`src/rtl/opb_register_bank_ppc2simulink.sv`:
```
// rtl/opb_register_bank_ppc2simulink.sv - OPB slave register bank driving DSP-fabric control inputs
//
// Purpose:
//   C_NUM_REGS PowerPC-writable 32-bit control registers plus one read-only
//   status word at offset C_NUM_REGS*4. Registers flagged in C_PULSE_MASK
//   self-clear one cycle after being written (strobe/enable bits). Every
//   register write raises a one-cycle per-register write strobe.
//
// Ports:
//   OPB_Clk, OPB_Rst_n      : single clock, asynchronous active-low reset
//   OPB_ABus/BE/DBus/RNW    : OPB request (big-endian bit numbering, bit 0 = MSB)
//   OPB_select, OPB_seqAddr : transfer request; seqAddr is ignored
//   Sl_DBus, Sl_xferAck     : registered read data / acknowledge
//   Sl_errAck/retry/toutSup : tied low
//   user_data_out           : register i at bits [32i+31:32i]
//   user_wr_stb             : one-cycle write strobe per register
//   user_status_in          : status word, read-only
module opb_register_bank_ppc2simulink #(
  parameter logic [31:0] C_BASEADDR   = 32'h00000000,
  parameter logic [31:0] C_HIGHADDR   = 32'h000000FF,
  parameter int          C_NUM_REGS   = 4,
  parameter logic [15:0] C_PULSE_MASK = 16'h0000,
  parameter logic [31:0] C_RST_VAL    = 32'h00000000
) (
  input  logic                    OPB_Clk,
  input  logic                    OPB_Rst_n,
  input  logic [0:31]             OPB_ABus,
  input  logic [0:3]              OPB_BE,
  input  logic [0:31]             OPB_DBus,
  input  logic                    OPB_RNW,
  input  logic                    OPB_select,
  input  logic                    OPB_seqAddr,
  output logic [0:31]             Sl_DBus,
  output logic                    Sl_xferAck,
  output logic                    Sl_errAck,
  output logic                    Sl_retry,
  output logic                    Sl_toutSup,
  output logic [C_NUM_REGS*32-1:0] user_data_out,
  output logic [C_NUM_REGS-1:0]   user_wr_stb,
  input  logic [31:0]             user_status_in
);

  localparam logic [31:0] SPAN       = C_HIGHADDR - C_BASEADDR;
  localparam logic [29:0] STATUS_IDX = 30'(C_NUM_REGS);

  typedef enum logic [1:0] {IDLE, ACK, HOLD} state_t;

  state_t      state;
  logic [29:0] idx_q;
  logic        rnw_q;
  logic [3:0]  be_q;
  logic [31:0] wdata_q;
  logic        ack_q;
  logic [31:0] rd_q;
  logic [C_NUM_REGS-1:0] stb_q;
  logic [31:0] regs [C_NUM_REGS];

  // Positional assignment converts OPB big-endian numbering to [31:0]:
  // OPB_DBus[0] lands on bit 31, OPB_BE[0] lands on be_w[3] (bits 31:24).
  logic [31:0] abus_w;
  logic [31:0] dbus_w;
  logic [3:0]  be_w;
  logic [31:0] addr_off;
  logic [29:0] idx_w;
  logic        hit;
  logic [31:0] rd_next;

  assign abus_w = OPB_ABus;
  assign dbus_w = OPB_DBus;
  assign be_w   = OPB_BE;

  // Subtracting first lets addresses below the base wrap to large offsets,
  // so one unsigned compare covers both window bounds.
  assign addr_off = abus_w - C_BASEADDR;
  assign idx_w    = addr_off[31:2];
  assign hit      = OPB_select && (addr_off <= SPAN);

  logic unused_ok;
  assign unused_ok = ^{OPB_seqAddr, addr_off[1:0]};

  always_comb begin
    rd_next = '0;
    for (int i = 0; i < C_NUM_REGS; i++) begin
      if (idx_w == 30'(i)) rd_next = regs[i];
    end
    if (idx_w == STATUS_IDX) rd_next = user_status_in;
  end

  function automatic logic [31:0] merge_bytes(input logic [31:0] cur,
                                              input logic [31:0] wr,
                                              input logic [3:0]  en);
    logic [31:0] res;
    for (int b = 0; b < 4; b++) begin
      res[8*b +: 8] = en[b] ? wr[8*b +: 8] : cur[8*b +: 8];
    end
    return res;
  endfunction

  always_ff @(posedge OPB_Clk or negedge OPB_Rst_n) begin
    if (!OPB_Rst_n) begin
      state   <= IDLE;
      idx_q   <= '0;
      rnw_q   <= 1'b0;
      be_q    <= '0;
      wdata_q <= '0;
      ack_q   <= 1'b0;
      rd_q    <= '0;
      stb_q   <= '0;
      for (int i = 0; i < C_NUM_REGS; i++) begin
        regs[i] <= C_PULSE_MASK[i] ? 32'h0 : C_RST_VAL;
      end
    end else begin
      ack_q <= 1'b0;
      rd_q  <= '0;
      stb_q <= '0;
      // Pulse registers fall back to zero unless a commit below overrides.
      for (int i = 0; i < C_NUM_REGS; i++) begin
        if (C_PULSE_MASK[i]) regs[i] <= 32'h0;
      end
      case (state)
        IDLE: begin
          if (hit) begin
            idx_q   <= idx_w;
            rnw_q   <= OPB_RNW;
            be_q    <= be_w;
            wdata_q <= dbus_w;
            ack_q   <= 1'b1;
            state   <= ACK;
            if (OPB_RNW) begin
              rd_q <= rd_next;
            end else begin
              for (int i = 0; i < C_NUM_REGS; i++) begin
                if (idx_w == 30'(i)) stb_q[i] <= 1'b1;
              end
            end
          end
        end
        ACK: begin
          if (!rnw_q) begin
            for (int i = 0; i < C_NUM_REGS; i++) begin
              if (idx_q == 30'(i)) regs[i] <= merge_bytes(regs[i], wdata_q, be_q);
            end
          end
          state <= HOLD;
        end
        HOLD: begin
          // One ack per select assertion: wait for select to drop.
          if (!OPB_select) state <= IDLE;
        end
        default: state <= IDLE;
      endcase
    end
  end

  for (genvar g = 0; g < C_NUM_REGS; g++) begin : g_out
    assign user_data_out[32*g +: 32] = regs[g];
  end

  assign Sl_DBus     = rd_q;
  assign Sl_xferAck  = ack_q;
  assign Sl_errAck   = 1'b0;
  assign Sl_retry    = 1'b0;
  assign Sl_toutSup  = 1'b0;
  assign user_wr_stb = stb_q;

endmodule

```
`config.mk`:
```
export PLATFORM = ihp-sg13g2
export DESIGN_NAME = opb_register_bank_ppc2simulink
export DESIGN_NICKNAME = d
export VERILOG_FILES = /design/src/rtl/opb_register_bank_ppc2simulink.sv
export SDC_FILE = /design/constraint.sdc
export NUM_CORES = 1
export LEC_CHECK = 0
export ABC_CLOCK_PERIOD_IN_PS = 3300
export BUFFER_PORTS_ARGS = -buffer_cell sg13g2_buf_4
export CAP_MARGIN = 10
export CORE_MARGIN = 20
export CORE_UTILIZATION = 55
export DETAILED_ROUTE_END_ITERATION = 8
export MAX_ROUTING_LAYER = Metal4
export PLACE_DENSITY_LB_ADDON = 0.1
export SLEW_MARGIN = 10
export SYNTH_ARGS = -nofsm -noshare
export SYNTH_HDL_FRONTEND = slang
export SYNTH_SLANG_ARGS = --single-unit
```
`constraint.sdc`:
```
create_clock -name OPB_Clk -period 3.3 [get_ports OPB_Clk]
set_input_delay 0.33 -clock OPB_Clk [delete_from_list [all_inputs] [get_ports OPB_Clk]]
set_output_delay 0.33 -clock OPB_Clk [all_outputs]
set_load 0.01 [all_outputs]
```
==> results of run 1 <==
worst max-delay path, delay by kind of cell (launching register included):
kind	cells	cell delay, ns
buf+inv	2	0.40
flops	1	0.18
mux	1	0.28
simple gates	3	0.95
placed cells by master (no fill, tap or decap), drive strengths merged:
cell | Yosys | layout
mux2 | 213 | 213
and4 | 3 | 3
nand3 | 7 | 7
inv | 3 | 3
a221oi | 21 | 21
or4 | 2 | 2
o21ai | 1 | 1
nand4 | 1 | 1
dfrbpq | 234 | 234
nor3 | 5 | 5
tielo | 1 | 3
nor2b | 29 | 29
nor4 | 28 | 28
buf | 67 | 406
nand2b | 11 | 11
a21o | 1 | 1
nand3b | 42 | 42
nor2 | 25 | 25
nand2 | 25 | 25
and3 | 1 | 1
a22oi | 11 | 11
and2 | 3 | 3
a21oi | 32 | 32
cells by family (layout without fill, tap and decap cells):
family / Yosys count / in the layout / share of synthesized area [%]
compound gates: 66 / 66 / 3.86
buf+inv: 70 / 409 / 5.32
flops: 234 / 234 / 60.1
mux: 213 / 213 / 20.3
other cells: 1 / 3 / 0.0380
simple gates: 182 / 182 / 10.4
power by group:
part           switching (uW)  internal, uW
Sequential           0.000766          3840
Combinational            85.2          91.0
Clock                     816          1650
Total                     901          5580
sequential cells by signal, indices dropped and copies added, names as in the netlist:
register,count
rnw_q,1
user_data_out,128
wdata_q,32
Sl_DBus,32
user_wr_stb,4
idx_q,30
state,2
Sl_xferAck,1
be_q,4
final cells by class:
| class | count | area, um2 | share of cell area (%) |
|---|---|---|---|
| clock buffers | 42 | 1710 | 7.01 |
| flip-flops and latches | 234 | 11500 | 47.0 |
| inverters | 3 | 16.3 | 0.0670 |
| repair buffers | 364 | 4570 | 18.8 |
| multi-input cells | 461 | 6590 | 27.0 |
| tie cells | 3 | 21.8 | 0.0893 |
final timing paths:
path	from	endpoint	slack, ns	cells after the start
max in group asynchronous	OPB_Rst_n	idx_q[17]	2.08	5
max	idx_q[5]	user_data_out[22]	1.36	6
min in group asynchronous	OPB_Rst_n	Sl_DBus[27]	0.26	1
min	OPB_DBus[20]	wdata_q[11]	0.23	2
max reg2reg	idx_q[5]	user_data_out[22]	1.36	6
min reg2reg	idx_q[18]	idx_q[18]	0.27	1
stage by stage:
stage	worst slack (ns)	util, %	power, uW	hold WS (ns)	cells
after CTS	1.34	72.3	6500	0.206	1107
final	1.36	72.3	6480	0.231	1107
after detailed placement	1.33	67.3	4050	0.269	1065
after global placement	1.35	67.3	4040	0.265	1065
after floorplan	2.09	-	3920	0.255	768
after global routing	1.21	72.3	6610	0.194	1107
routing by layer:
| metal | vias to the layer above | GRT usage (%) |
|---|---|---|
| Metal1 | 3647 | - |
| Metal2 | 3179 | 26.0 |
| Metal3 | 109 | 17.4 |
| Metal4 | 0 | 0.163 |
| Metal5 | - | - |
Yosys cell counts:
cell type  number
buf_4          13
dfrbpq_1      234
nor2_1         25
mux2_1        213
nand4_1         1
buf_16          1
a221oi_1       21
buf_1          20
nand2_1        24
a21oi_1        32
or4_1           2
buf_8          22
and2_1          3
and3_1          1
nand3_1         7
buf_2          11
a22oi_1        11
inv_1           3
nor3_2          1
nor2b_1        29
nand2b_1       11
nor4_1         11
o21ai_1         1
tielo           1
nand2_2         1
and4_1          3
nor3_1          4
nor4_2         17
nand3b_1       42
a21o_1          1
==> results.yml, run 1 <==
worst_setup_path:
  cp-start-kind: "flop"
  critical_path_class: "flop to flop"
  slowest_stage: "nor4_2"
  end_kind: "flop"
  critPathMaxStageDelay_ns: 0.58
  cp_data_required_time_ns: 3.47
  worstPathArrival_ns: 2.10
  path_cells: "nor4_2 > nand3_1 > buf_1 > buf_1 > nor4_2 > mux2_1"
  critPathMaxFanout: 8
clock_network:
  postCtsResizedCells: 0
  cts.sinks: 234
  htree_levels: 3
  cts.path.max_buffers: 3
  tritoncts: "done"
  clk_latency_ns: 0.29
  post-cts-setup-buffer-count: 0
  clock-root-buffer: "buf_8"
  clkTransAtPathRegs_ns: 0.02
  cts_hold_buffers: 0
  numCtsBuffers: 39
synth:
  synth_top_cell_by_area: "dfrbpq_1"
  ys_top_cells_by_area: "dfrbpq_1, mux2_1, nand3b_1, buf_8, nor4_2"
  postSynthAreaPerCell_um2: 24.9
  ys_seq_elements: 234
  synth_area_um2: 19100
  ys.warnings.count: 1
  postSynthCellCount: 766
  synth_cell_types: 30
  synth.top_cell.area_share_pct: 60.1
  yosysSeqAreaShare_pct: 60.1
global_route:
  overflow: 0
  grt_pass1_wl_mm: 61.5
  grt_max_degree: 9
  grt_usage_pct: 14.8
  antenna_found_initial: 0
  grt_pass1_vias: 7632
detailed_routing:
  drt_iter0_markers: 264
  wl_metal4_um: 926
  top_layer: "Metal4"
  drt-total-wl_mm: 41.4
  routed-wl-metal3_mm: 18.8
  ant_nets: 0
  drc: 0
  vias: 6935
  viasPerCell: 6.26
  firstDrtPassIters: 4
  wire_per_inst_um: 37.4
  metal2_length_mm: 21.7
place:
  dp_hpwl_mm: 32.4
  place_congestion: 0.736
  placed_cell_area_um2: 22700
  io_buffers: 266
final_layout:
  nNetsFinal: 1211
  fillCellCount: 1378
  drive_above_1_share_pct: 29.6
  area_delta_synth_final_pct: 27.8
  fin_area_um2: 24400
  diodes: 0
flow_run:
  drv_cap: 0
sta:
  hold_viol_final: 0
  grt_setup_unrepaired: "no"
  drv_fanout: 0
  setup_viol: 0
  worstMarginPinSlew_ns: 0.682
  finalCritPeriodShare_pct: 58.6
  finalClockSkew_ns: 0.00772
  finalCriticalPeriod_ns: 1.94
  setup-tns-final_ns: 0
  max_freq_ghz: 0.517
  slew_viol_final: 0
  maxSlewHeadroom_pct: 72.8
floorplan:
  die_w_um: 226
  num_rows: 48
  ios: 273
  design.die.area_um2: 51200
  fp.dieH_um: 226
  start_util_pct: 56.6
  taps: 0
  coreArea_um2: 33700
hold_path:
  hp-class: "input port to flop"
power_and_ir_drop:
  ir_drop_uv: 4600
  powerDensity_nw_per_um2: 266
  p_leak_uw: 0.799
outcome:
  status: "complete, no violations"
No activity file was read; power rests on OpenSTA's default activity.
==> run 2, diff against run 1 <==
--- a/config.mk
+++ b/config.mk
@@ -5,11 +5,11 @@
 export SDC_FILE = /design/constraint.sdc
 export NUM_CORES = 1
 export LEC_CHECK = 0
-export ABC_CLOCK_PERIOD_IN_PS = 3300
+export ABC_CLOCK_PERIOD_IN_PS = 1860
 export BUFFER_PORTS_ARGS = -buffer_cell sg13g2_buf_4
 export CAP_MARGIN = 10
 export CORE_MARGIN = 20
-export CORE_UTILIZATION = 55
+export CORE_UTILIZATION = 54
 export DETAILED_ROUTE_END_ITERATION = 8
 export MAX_ROUTING_LAYER = Metal4
 export PLACE_DENSITY_LB_ADDON = 0.1
==> constraint.sdc (replaced) <==
create_clock -name OPB_Clk -period 1.86 [get_ports OPB_Clk]
set_input_delay 0.186 -clock OPB_Clk [delete_from_list [all_inputs] [get_ports OPB_Clk]]
set_output_delay 0.186 -clock OPB_Clk [all_outputs]
set_load 0.01 [all_outputs]
==> results.yml, run 2 (same netlist as run 1, synthesis figures left out) <==
power_and_ir_drop:
  powerDensity_nw_per_um2: 467
  ir_drop_uv: 5770
  p_leak_uw: 0.854
flow_run:
  drv_cap: 0
worst_setup_path:
  end_kind: "flop"
  critPathMaxFanout: 8
  critPathMaxStageDelay_ns: 0.27
  path_cells: "nor4_2 > nand3_1 > buf_1 > buf_1 > nor4_1 > buf_1 > mux2_1"
  cp.buffers_inverters: 3
  worstPathArrival_ns: 1.80
  cp_data_required_time_ns: 2.03
  crit_top_cell: "buf_1"
  slowest_stage: "buf_1"
  critical_path_class: "flop to flop"
  crit_family: "buffers and inverters"
  cp-start-kind: "flop"
place:
  placed_cell_area_um2: 22900
  io_buffers: 266
  place_congestion: 0.709
  dp_hpwl_mm: 32.9
sta:
  finalCritPeriodShare_pct: 87.7
  maxSlewHeadroom_pct: 87.4
  worstMarginPinSlew_ns: 0.316
  finalClockSkew_ns: 0.00676
  grt_setup_unrepaired: "no"
  hold_viol_final: 0
  finalCriticalPeriod_ns: 1.63
  max_freq_ghz: 0.613
  drv_fanout: 0
  slew_viol_final: 0
  setup_viol: 0
  setup-tns-final_ns: 0
detailed_routing:
  routed-wl-metal3_mm: 19.3
  drt_iter0_markers: 306
  top_layer: "Metal4"
  ant_nets: 0
  drt-total-wl_mm: 41.8
  firstDrtPassIters: 4
  vias: 7004
  wire_per_inst_um: 37.0
  drc: 0
  metal2_length_mm: 21.7
  wl_metal4_um: 817
  viasPerCell: 6.20
final_layout:
  final_cell_mix: "buf_4, dfrbpq_1, mux2_1, buf_1, nand3b_1"
  diodes: 0
  finish.utilization_pct: 70.9
  largest_register_ff_count: 128
  regArea_um2: 11500
  nNetsFinal: 1234
  drive_above_1_share_pct: 31.0
  multiInputGateArea_um2: 6590
  area_delta_synth_final_pct: 29.1
  fillCellCount: 1446
  fin_area_um2: 24600
  mostFrequentLayoutCell: "buf_4"
global_route:
  grt_pass1_wl_mm: 61.3
  antenna_found_initial: 0
  overflow: 0
  grt_max_degree: 9
  grt_pass1_vias: 7674
  grt_usage_pct: 14.6
clock_network:
  htree_levels: 3
  cts.path.max_buffers: 3
  numCtsBuffers: 39
  clock-root-buffer: "buf_8"
  tritoncts: "done"
  postCtsResizedCells: 0
  cts.sinks: 234
  clkTransAtPathRegs_ns: 0.02
  cts_hold_buffers: 0
  post-cts-setup-buffer-count: 0
  clk_latency_ns: 0.29
outcome:
  status: "complete, no violations"
floorplan:
  fp.dieH_um: 228
  ios: 273
  start_util_pct: 54.9
  taps: 0
  coreArea_um2: 34800
  die_w_um: 228
  num_rows: 49
  design.die.area_um2: 52000
hold_path:
  hp-class: "input port to flop"
## run 2: path summary, 6_finish.rpt
path,startpoint,endpoint,slack (ns),depth (start not counted)
min in group asynchronous,OPB_Rst_n,user_data_out[4],0.21,2
max in group asynchronous,OPB_Rst_n,user_data_out[44],1.08,4
worst max-delay path,idx_q[4],user_data_out[118],0.23,7
worst min register to register,idx_q[9],idx_q[9],0.28,1
worst min-delay path,OPB_DBus[26],wdata_q[5],0.09,2
worst max register to register,idx_q[4],user_data_out[118],0.23,7
## run 2: layout make-up
| cell class | count | share of cell area [%] |
|---|---|---|
| inverter | 3 | 0.0663 |
| sequential | 234 | 46.5 |
| clock buffer | 42 | 6.94 |
| tie | 3 | 0.0884 |
| timing repair buffer | 387 | 19.6 |
| multi-input combinational | 461 | 26.8 |
## run 2: worst reg2reg max path, stage by stage, from the launching register on
cell,delay [ns]
dfrbpq_1,0.18
nor4_2,0.16
nand3_1,0.11
buf_1,0.18
buf_1,0.21
nor4_1,0.18
buf_1,0.27
mux2_1,0.22
## run 2: power breakdown
part	internal [uW]	switching [uW]
Combinational	168	153
Sequential	6810	0.00138
Clock	2930	1430
Total	9900	1590
## run 2: layer usage
metal   vias up  global-route usage, %
Metal5        -                      -
Metal4        0                      0
Metal3       75                   17.2
Metal2     3247                   26.0
Metal1     3682                      -
## run 2: metrics by stage
step	power [uW]	hold slack [ns]	instances	setup WS, ns
final	11500	0.0902	1130	0.229
after global routing	11700	0.0569	1130	0.117
after global placement	7180	0.266	1088	0.293
after floorplan	6960	0.255	768	0.708
after CTS	11500	0.0658	1130	0.211
after detailed placement	7190	0.272	1088	0.287
==> run 3, diff against run 2 <==
--- a/config.mk
+++ b/config.mk
@@ -13,6 +13,7 @@
 export DETAILED_ROUTE_END_ITERATION = 8
 export MAX_ROUTING_LAYER = Metal4
 export PLACE_DENSITY_LB_ADDON = 0.1
+export SETUP_SLACK_MARGIN = 0.4
 export SLEW_MARGIN = 10
 export SYNTH_ARGS = -nofsm -noshare
 export SYNTH_HDL_FRONTEND = slang
==> results.yml, run 3 (same netlist as run 1, synthesis figures left out) <==
outcome:
  status: "complete, no violations"
final_layout:
  fillCellCount: 1431
  largest_register_ff_count: 128
  nNetsFinal: 1234
  diodes: 0
  area_delta_synth_final_pct: 30.2
  drive_above_1_share_pct: 32.6
  final_cell_mix: "buf_4, dfrbpq_1, mux2_1, buf_1, nand3b_1"
  mostFrequentLayoutCell: "buf_4"
  finish.utilization_pct: 71.5
detailed_routing:
  vias: 7098
  viasPerCell: 6.28
  ant_nets: 0
  drt-total-wl_mm: 42.0
  drt_iter0_markers: 287
  firstDrtPassIters: 4
  drc: 0
  wire_per_inst_um: 37.2
global_route:
  antenna_found_initial: 0
  overflow: 0
  grt_max_degree: 9
  grt_usage_pct: 14.7
  grt_pass1_wl_mm: 61.4
  grt_pass1_vias: 7695
sta:
  max_freq_ghz: 0.712
  maxSlewHeadroom_pct: 87.0
  finalCritPeriodShare_pct: 75.5
  finalCriticalPeriod_ns: 1.40
  hold_viol_final: 0
  slew_viol_final: 0
  worstMarginPinSlew_ns: 0.326
  setup-tns-final_ns: 0
  drv_fanout: 0
  finalClockSkew_ns: 0.00558
  hold_ws_ns: 0.0900
  setup_slack_ns: 0.456
  setup_viol: 0
  grt_setup_unrepaired: "yes"
worst_setup_path:
  critPathMaxFanout: 8
  crit_top_cell: "buf_4"
  reg2reg_slack_ns: 0.46
  worstPathArrival_ns: 1.57
  critPathMaxStageDelay_ns: 0.19
  path_cells: "nor4_2 > nand3_1 > buf_4 > buf_1 > nor4_1 > buf_4 > mux2_1"
  cp.buffers_inverters: 3
  cp_data_required_time_ns: 2.03
  crit_family: "simple AND/OR/NAND/NOR gates"
  end_kind: "flop"
  slowest_stage: "buf_4"
  cp-start-kind: "flop"
  critical_path_class: "flop to flop"
clock_network:
  clk_latency_ns: 0.29
  numCtsBuffers: 39
  cts.sinks: 234
  post-cts-setup-buffer-count: 0
  htree_levels: 3
  clkTransAtPathRegs_ns: 0.02
  clock-root-buffer: "buf_8"
  cts.path.max_buffers: 3
  tritoncts: "done"
power_and_ir_drop:
  power.internal_uw: 9900
  p_leak_uw: 0.848
  p_seq_share_pct: 59.3
  power_frac_clock_pct: 38.0
  powerDensity_nw_per_um2: 463
  swShare_pct: 13.8
  ir_drop_uv: 5750
  power.total_uw: 11500
  switchingPower_uw: 1590
  combPwrFrac_pct: 2.8
place:
  io_buffers: 266
  place_congestion: 0.709
  dp_slack_ns: 0.287
  dp_hpwl_mm: 32.9
floorplan:
  die_w_um: 228
  ios: 273
  num_rows: 49
  taps: 0
  design.die.area_um2: 52000
  coreArea_um2: 34800
  start_util_pct: 54.9
  fp.dieH_um: 228
hold_path:
  hp-class: "input port to flop"
flow_run:
  drv_cap: 0
-- run 3: per-stage QoR --
stage	cell area, um2	cells
6_report	24800	1130
5_1_grt	24800	1130
4_1_cts	24700	1130
3_5_place_dp	22900	1088
3_3_place_gp	22900	1088
2_1_floorplan	19100	768
-- run 3: path summary, 6_finish.rpt --
kind                            from                 to  depth (start not counted)
setup reg to reg            idx_q[4]  user_data_out[10]                          7
max in group asynchronous  OPB_Rst_n  user_data_out[44]                          4
hold / removal             OPB_BE[1]            be_q[2]                          2
hold reg to reg             idx_q[9]           idx_q[9]                          1
setup / recovery            idx_q[4]  user_data_out[10]                          7
min in group asynchronous  OPB_Rst_n   user_data_out[4]                          2
-- run 3: area by class of cell --
| type | count | area, um2 | share of cell area, % |
|---|---|---|---|
| clock buffer | 42 | 1710 | 6.88 |
| sequential | 234 | 11500 | 46.1 |
| timing repair buffer | 387 | 5010 | 20.1 |
| inverter | 3 | 16.3 | 0.0657 |
| multi-input combinational | 461 | 6630 | 26.7 |
| tie | 3 | 21.8 | 0.0876 |
-- run 3: power groups by stage --
stage | combinational (uW) | clock, uW | sequential (uW)
3_5_place_dp | 322 | 0 | 6870
6_report | 321 | 4360 | 6810
3_3_place_gp | 318 | 0 | 6870
5_1_grt | 345 | 4580 | 6810
4_1_cts | 323 | 4410 | 6810
2_1_floorplan | 88.0 | 0 | 6870
-- run 3: layer usage --
metal | wire [um] | track usage (%)
Metal3 | 19400 | 17.2
Metal2 | 21800 | 26.1
Metal5 | 0 | -
Metal4 | 844 | 0
-- run 3: timing repair --
| item | in CTS | in global routing |
|---|---|---|
| endpoints found under the setup margin | 104 | 148 |
| hold buffers | 0 | 0 |
| pin swaps | 0 | 4 |
| resized for setup | 16 | 25 |
